==> src/rtl/sn74ls449_ctl.sv <==
// -----------------------------------------------------------------------------
// sn74ls449_ctl
// Sequencer for an SN74LS449-style 4-bit bus transceiver. A request latches
// the direction (wr) and per-bit mask. It then asserts the matching
// active-low enable for HOLD cycles and emits a one-cycle done pulse. On
// B->A transfers it captures the masked A-side value into q.
//
// Optional feature: define SN74LS449_CTL_TURNAROUND_EN to insert a one-cycle
// TURN gap (both enables off) whenever the transfer direction changes from
// the previous completed transfer.
//
// Ports
//   clk   in   rising-edge clock
//   rst   in   synchronous active-high reset
//   req   in   transfer request, sampled only in IDLE
//   wr    in   direction, 1 = A->B, 0 = B->A (latched with req)
//   mask  in   [3:0] per-bit participation (latched with req)
//   din   in   [3:0] A-side bus value, captured on B->A transfers
//   gab   out  active-low A->B enable
//   gba   out  active-low B->A enable
//   dir   out  [3:0] per-bit direction to the transceiver
//   q     out  [3:0] capture register
//   busy  out  high while in TURN or DRIVE
//   done  out  one-cycle completion pulse
//
// Parameter
//   HOLD  enable assertion length in cycles (1..15)
//
// States
//   state | meaning
//   IDLE  | waiting for req; enables off; dir holds its last value
//   TURN  | one-cycle bus turnaround gap, both enables off (macro build only)
//   DRIVE | selected enable asserted for HOLD cycles
//   DONE  | enables off, done pulse high, then back to IDLE
// -----------------------------------------------------------------------------
module sn74ls449_ctl #(
    parameter int HOLD = 2
) (
    input  logic       clk,
    input  logic       rst,
    input  logic       req,
    input  logic       wr,
    input  logic [3:0] mask,
    input  logic [3:0] din,
    output logic       gab,
    output logic       gba,
    output logic [3:0] dir,
    output logic [3:0] q,
    output logic       busy,
    output logic       done
);

`ifdef SN74LS449_CTL_TURNAROUND_EN
    typedef enum logic [1:0] {
        IDLE  = 2'd0,
        TURN  = 2'd1,
        DRIVE = 2'd2,
        DONE  = 2'd3
    } state_t;
`else
    typedef enum logic [1:0] {
        IDLE  = 2'd0,
        DRIVE = 2'd2,
        DONE  = 2'd3
    } state_t;
`endif

    localparam logic [3:0] HOLD_M1 = 4'(HOLD - 1);

    state_t     state;
    logic [3:0] cnt;
    logic       wr_l;
    logic [3:0] mask_l;
`ifdef SN74LS449_CTL_TURNAROUND_EN
    logic       last_wr;
`endif

    always_ff @(posedge clk) begin
        if (rst) begin
            state   <= IDLE;
            cnt     <= 4'd0;
            wr_l    <= 1'b0;
            mask_l  <= 4'd0;
            gab     <= 1'b1;
            gba     <= 1'b1;
            dir     <= 4'd0;
            q       <= 4'd0;
            busy    <= 1'b0;
            done    <= 1'b0;
`ifdef SN74LS449_CTL_TURNAROUND_EN
            last_wr <= 1'b0;
`endif
        end else begin
            done <= 1'b0;
            case (state)
                IDLE: begin
                    if (req) begin
                        wr_l   <= wr;
                        mask_l <= mask;
                        // Unmasked bits face the direction that is not enabled,
                        // so they never see an active driver.
                        dir    <= wr ? mask : ~mask;
                        busy   <= 1'b1;
`ifdef SN74LS449_CTL_TURNAROUND_EN
                        if (wr != last_wr) begin
                            state <= TURN;
                        end else begin
                            state <= DRIVE;
                            cnt   <= HOLD_M1;
                            gab   <= ~wr;
                            gba   <= wr;
                        end
`else
                        state <= DRIVE;
                        cnt   <= HOLD_M1;
                        gab   <= ~wr;
                        gba   <= wr;
`endif
                    end
                end
`ifdef SN74LS449_CTL_TURNAROUND_EN
                TURN: begin
                    state <= DRIVE;
                    cnt   <= HOLD_M1;
                    gab   <= ~wr_l;
                    gba   <= wr_l;
                end
`endif
                DRIVE: begin
                    if (cnt == 4'd0) begin
                        state <= DONE;
                        gab   <= 1'b1;
                        gba   <= 1'b1;
                        busy  <= 1'b0;
                        done  <= 1'b1;
                        // Capture happens while the B->A enable is still active.
                        if (!wr_l) begin
                            q <= (din & mask_l) | (q & ~mask_l);
                        end
`ifdef SN74LS449_CTL_TURNAROUND_EN
                        last_wr <= wr_l;
`endif
                    end else begin
                        cnt <= cnt - 4'd1;
                    end
                end
                DONE: begin
                    state <= IDLE;
                end
                default: begin
                    state <= IDLE;
                    gab   <= 1'b1;
                    gba   <= 1'b1;
                    busy  <= 1'b0;
                end
            endcase
        end
    end

endmodule

==> config.mk <==
export PLATFORM = asap7
export DESIGN_NAME = sn74ls449_ctl
export DESIGN_NICKNAME = d
export VERILOG_FILES = /design/src/rtl/sn74ls449_ctl.sv
export SDC_FILE = /design/constraint.sdc
export NUM_CORES = 1
export LEC_CHECK = 0
export BUFFER_PORTS_ARGS = -buffer_cell BUFx2_ASAP7_75t_R
export CAP_MARGIN = 20
export CORE_ASPECT_RATIO = 0.75
export CORE_UTILIZATION = 60
export CORNER = WC
export CTS_BUF_LIST = BUFx4_ASAP7_75t_R
export DETAILED_ROUTE_END_ITERATION = 16
export PLACE_DENSITY = 0.86
export SLEW_MARGIN = 20
export SYNTH_ARGS = -nofsm -noshare
export SYNTH_HDL_FRONTEND = slang
export SYNTH_SLANG_ARGS = --single-unit
==> constraint.sdc <==
# times in ps, capacitances in fF
create_clock -name clk -period 550 [get_ports clk]
set_clock_uncertainty 10 [all_clocks]
set_input_delay 110 -clock clk [delete_from_list [all_inputs] [get_ports clk]]
set_output_delay 110 -clock clk [all_outputs]
set_load 1 [all_outputs]
==> results.py, run 1 <==
metrics = {
    "sta": {
        "rsz0062_at_grt": "false",
        "drv_slew": 0,
        "hold_slack_ps": 51.9,
        "worst_slack_ps": 177,
        "finalHoldViolCount": 0,
        "fin_crit_ps": 373,
        "finalSetupViolations": 0,
        "period_share": 0.678,
        "setup_tns_ps": 0,
        "tightest_slew_ps": 150,
        "relSlewSlack": 0.531,
        "max_freq_mhz": 2680,
    },
    "placed_design": {
        "place_ws_ps": 172,
        "portBuffers": 23,
        "gp_congestion": 0.468,
        "dp_hpwl_um": 191,
    },
    "synthesis": {
        "avgSynthCellArea_um2": 0.131,
        "synth_area_um2": 15.8,
        "synth_top_area_cell": "DFFHQNx1",
        "synth_top_area_frac": 0.424,
        "synth_cell_types": 25,
        "ys_seq_area_frac": 0.424,
        "syn_nets": 133,
        "synth_most_common_cell": "DFFHQNx1",
        "synth_seq_cells": 23,
        "synth_area_leaders": "DFFHQNx1 42%, OA211x2 6.6%, OR3x1 6.6%, INVx1 6.1%, BUFx6f 4.6%",
        "ys.flop_type": "DFFHQNx1",
        "synth-async-reset-ratio": 0,
        "yosys_warnings": 1,
        "yosys-top-cells-count": "23 x DFFHQNx1, 22 x INVx1, 12 x OR3x1",
        "synthCells": 121,
    },
    "clocking": {
        "postCtsSetupBuffers": 0,
        "post_cts_resized": 0,
        "clock-sinks": 23,
        "cts_tree": "done",
        "clock-root-buffer": "BUFx4",
        "h-tree-depth": 1,
        "clkLatencyLatePin_ps": 76,
        "ctsHoldBuffers": 0,
        "clockBufferDepth": 2,
        "clk_pin_slew_ps": 36,
        "cts_made_buffers": 3,
    },
    "setup_path": {
        "path_max_fanout": 15,
        "critPathLaunchType": "flip-flop",
        "cp.required_ps": 596,
        "path_cells": "NAND3x2 -> NOR2x1 -> INVx1 -> OA211x2",
        "cp_top_family": "flip-flops",
        "path_class": "flip-flop to flip-flop",
        "critPathMaxStageDelay_ps": 127,
        "cp.arrival_ps": 419,
        "critical_path_buf_inv_count": 1,
        "cp_slowest_cell": "DFFHQNx1",
        "critical_path.endpoint_type": "flip-flop",
    },
    "outcome": {
        "status": "completed",
    },
    "floorplan": {
        "num_rows": 16,
        "initial_core_util": 0.623,
        "coreArea_um2": 25.4,
        "die_w_um": 7.93,
        "die_area_um2": 51.1,
        "die_y_um": 6.45,
        "io_pins": 24,
    },
    "power_and_ir_drop": {
        "ir_worst_vdd_mv": 2.92,
        "power_leakage_nw": 209,
        "p_per_area_nw_per_um2": 4820,
    },
    "routing": {
        "num_vias": 1032,
        "wl_um": 245,
        "ant_nets": 0,
        "drc": 0,
        "via_per_inst": 6.18,
        "wl_per_cell_um": 1.47,
        "dr.pass1.iters": 2,
        "first_iter_violations": 63,
    },
    "layout": {
        "ff_latch_area_um2": 6.71,
        "antenna_cells": 0,
        "nets": 148,
        "multi_input_area_um2": 6.75,
        "area_growth_pct": 10.3,
        "drive_gt1_frac": 0.385,
        "fillers": 147,
        "fin_util": 0.687,
    },
    "flow_run": {
        "max_cap_violations": 0,
    },
    "grt": {
        "first_global_vias": 990,
        "overflow": 0,
        "grtUsageTotal": 0.0640,
        "grt_max_degree": 18,
        "grt_pass1_wl_um": 404,
    },
    "hold_path": {
        "hp-class": "input port to flip-flop",
    },
}
==> final cells by class <==
class,instances,area share
Inverter,23,0.0593
Clock inverter,1,0.00334
Sequential cell,23,0.384
Clock buffer,3,0.0175
Timing Repair Buffer,23,0.0960
Multi-Input combinational cell,62,0.386
Tap cell,32,0.0534
==> flip-flops by register name, indices dropped and copies added (netlist names) <==
name	flops
busy	1
cnt	4
dir	4
done	1
gab	1
gba	1
mask_l	4
q	4
state	2
wr_l	1
==> final timing paths <==
check	startpoint	end	slack, ps	cells after the start
min	rst	busy	52	2
max	state[0]	dir[3]	177	4
max reg2reg	state[0]	dir[3]	177	4
min reg2reg	cnt[2]	cnt[3]	87	1
==> routing by layer <==
| metal | routed length [µm] | vias to the layer above | GRT usage | share of wire |
|---|---|---|---|---|
| M1 | - | 420 | - | - |
| M2 | 96 | 535 | 0.140 | 0.39 |
| M3 | 107 | 63 | 0.115 | 0.44 |
| M4 | 30 | 14 | 0.0356 | 0.12 |
| M5 | 10 | 0 | 0.0265 | 0.041 |
| M6 | 0 | 0 | 0 | 0 |
| M7 | 0 | - | 0 | 0 |
==> cell families (layout without fill, tap and decap cells) <==
kind of cell | count (synthesis) | in the layout | synth area share
flops | 23 | 23 | 0.424
simple gates | 36 | 36 | 0.236
buf+inv | 36 | 50 | 0.150
compound gates | 26 | 26 | 0.191
==> where the power goes <==
group | internal [mW] | leakage (nW) | switching [mW]
clock network | 0.00811 | 5.66 | 0.0114
logic | 0.00932 | 140 | 0.00841
registers | 0.0435 | 63.6 | 0.00337
total | 0.0609 | 209 | 0.0231
==> metrics by stage <==
step                      std cells  instance area, µm²  power (mW)
after floorplan                 121                15.8      0.0653
after global routing            167                17.5      0.0870
after global placement          163                17.1      0.0659
final                           167                17.5      0.0842
after detailed placement        163                17.1      0.0663
after CTS                       167                17.5      0.0846
==> cells in the final DEF (no fill, tap or decap), drive strengths merged <==
cell    count
NAND2       6
OAI21       4
AOI22       4
DFFHQN     23
AO21        4
OA211       9
INV        24
OR2         1
AND2        4
BUF        26
OR5         1
NAND3       2
AND3        7
AOI21       4
OA21        1
OR3        12
NOR2        1
AND4        2
(Power assumes the default switching activity.)
==> run 2, diff against run 1 <==
--- a/config.mk
+++ b/config.mk
@@ -8,11 +8,11 @@
 export BUFFER_PORTS_ARGS = -buffer_cell BUFx2_ASAP7_75t_R
 export CAP_MARGIN = 20
 export CORE_ASPECT_RATIO = 0.75
-export CORE_UTILIZATION = 60
+export CORE_UTILIZATION = 57
 export CORNER = WC
 export CTS_BUF_LIST = BUFx4_ASAP7_75t_R
 export DETAILED_ROUTE_END_ITERATION = 16
-export PLACE_DENSITY = 0.86
+export PLACE_DENSITY = 0.83
 export SLEW_MARGIN = 20
 export SYNTH_ARGS = -nofsm -noshare
 export SYNTH_HDL_FRONTEND = slang
==> constraint.sdc (replaced) <==
# times in ps, capacitances in fF
create_clock -name clk -period 385 [get_ports clk]
set_clock_uncertainty 10 [all_clocks]
set_input_delay 77 -clock clk [delete_from_list [all_inputs] [get_ports clk]]
set_output_delay 77 -clock clk [all_outputs]
set_load 1 [all_outputs]
==> run 2 against run 1 <==
Compared with the run above:
- maximum frequency rose by 4.9%
- worst hold slack got worse by 32 ps
- clock-buffer cell count rose by 1
- sequential power grew 42%
- final cell count increased by 1.2%
- utilization down 0.84 points
- register-to-register slack worse by 150 ps
- die area is 3.8% higher
- critical path type unchanged
==> results.py, run 2 (synthesis gave the netlist of run 1 again) <==
metrics = {
    "floorplan": {
        "coreArea_um2": 26.1,
        "die_area_um2": 53.1,
        "die_w_um": 8.09,
        "io_pins": 24,
        "initial_core_util": 0.606,
        "die_y_um": 6.56,
        "num_rows": 16,
    },
    "placed_design": {
        "gp_congestion": 0.484,
        "dp_hpwl_um": 193,
        "place_area_um2": 17.3,
        "portBuffers": 23,
        "post-place-cells": 165,
    },
    "routing": {
        "first_iter_violations": 15,
        "wl_um": 244,
        "num_vias": 1020,
        "drc": 0,
        "dr.pass1.iters": 2,
        "wl_per_cell_um": 1.44,
        "via_per_inst": 6.04,
        "ant_nets": 0,
    },
    "sta": {
        "tightest_slew_ps": 152,
        "finalSetupViolations": 0,
        "drv_slew": 0,
        "max_freq_mhz": 2810,
        "setup_tns_ps": 0,
        "rsz0062_at_grt": "false",
        "relSlewSlack": 0.524,
        "finalHoldViolCount": 0,
        "fin_crit_ps": 356,
        "period_share": 0.924,
    },
    "setup_path": {
        "crit_path_start": "cnt[0]",
        "path_class": "flip-flop to flip-flop",
        "rr_startpoint": "cnt[0]",
        "r2r_end": "q[0]",
        "critical_path.endpoint_type": "flip-flop",
        "cp.arrival_ps": 401,
        "cp_slowest_cell": "DFFHQNx1",
        "path_max_fanout": 8,
        "ff2ff_setup_slack_ps": 29,
        "path_cells": "NAND2x2 -> OR5x1 -> OAI21x1 -> AND3x2",
        "reg2reg_depth": 4,
        "critPathMaxStageDelay_ps": 117,
        "critPathLaunchType": "flip-flop",
        "cp.required_ps": 431,
        "crit_end": "q[0]",
    },
    "layout": {
        "fin_util": 0.679,
        "drive_gt1_frac": 0.394,
        "nets": 150,
        "postLayoutCellArea_um2": 17.7,
        "area_growth_pct": 12.0,
        "antenna_cells": 0,
        "fillers": 141,
        "fin_cells": 169,
        "most-common-layout-cells": "24 x BUFx2, 23 x DFFHQNx1, 22 x INVx1",
        "final_common_cell": "BUFx2",
    },
    "flow_run": {
        "max_cap_violations": 0,
    },
    "power_and_ir_drop": {
        "ir_worst_vdd_mv": 1.98,
        "power_leakage_nw": 214,
        "p_per_area_nw_per_um2": 6980,
    },
    "clocking": {
        "clock-sinks": 23,
        "h-tree-depth": 1,
        "postCtsSetupBuffers": 0,
        "post_cts_resized": 0,
        "cts_tree": "done",
        "clockBufferDepth": 2,
        "clock-root-buffer": "BUFx4",
        "clkLatencyLatePin_ps": 76,
        "cts_made_buffers": 3,
        "clk_pin_slew_ps": 37,
        "ctsHoldBuffers": 0,
    },
    "grt": {
        "grtUsageTotal": 0.0613,
        "first_global_vias": 970,
        "grt_pass1_wl_um": 420,
        "grt_max_degree": 18,
        "overflow": 0,
    },
    "outcome": {
        "status": "completed",
    },
    "hold_path": {
        "hp-class": "input port to flip-flop",
    },
}
## run 2: cell count changes in the layout (fill, tap and decap cells not counted)
cell    previous run  this run
BUFx6f             0         1
BUFx4              3         4
BUFx2             23        24
INVx2              1         0
## run 2: power by group
part	internal, mW	leakage (nW)	switching, mW
Clock	0.0146	6.60	0.0160
Sequential	0.0621	63.6	0.00450
Combinational	0.0139	144	0.0124
Total	0.0906	214	0.0329
## run 2: worst min path at each step
stage	startpoint	end	slack, ps	cells past startpoint
after floorplan	cnt[2]	cnt[3]	80	1
after global placement	cnt[2]	cnt[3]	85	1
after detailed placement	busy	busy	88	2
after CTS	rst	cnt[1]	20	2
after global routing	rst	busy	22	2
final	rst	cnt[2]	19	2
## run 2: layout make-up
type,count,area [µm²],share of cell area
tap,32,0.933,0.0526
multi-input combinational,62,6.75,0.381
clock buffer,4,0.408,0.0230
inverter,23,1.04,0.0584
sequential,23,6.71,0.378
timing repair buffer,25,1.90,0.107
## run 2: worst max-delay path: cells and delay by family, from the launching register on
family          cells  cell delay (ps)
flops               1              117
compound gates      1               28
simple gates        3              181
## run 2: metrics by stage
| stage | hold slack (ps) | setup slack, ps | power (mW) |
|---|---|---|---|
| 5_1_grt | 21.6 | 18.7 | 0.127 |
| 4_1_cts | 19.7 | 28.3 | 0.124 |
| 3_3_place_gp | 85.3 | 38.2 | 0.0948 |
| 6_report | 19.4 | 29.3 | 0.124 |
| 2_1_floorplan | 79.8 | 43.0 | 0.0932 |
| 3_5_place_dp | 87.8 | 31.5 | 0.0953 |
## run 2: routing by layer
metal	routed length, µm	share of wire	vias up	global-route usage
M2	102	0.42	530	0.141
M3	103	0.42	50	0.106
M1	-	-	424	-
M5	14	0.057	0	0.0240
M6	0	0	0	0
M7	0	0	-	0
M4	23	0.094	16	0.0308
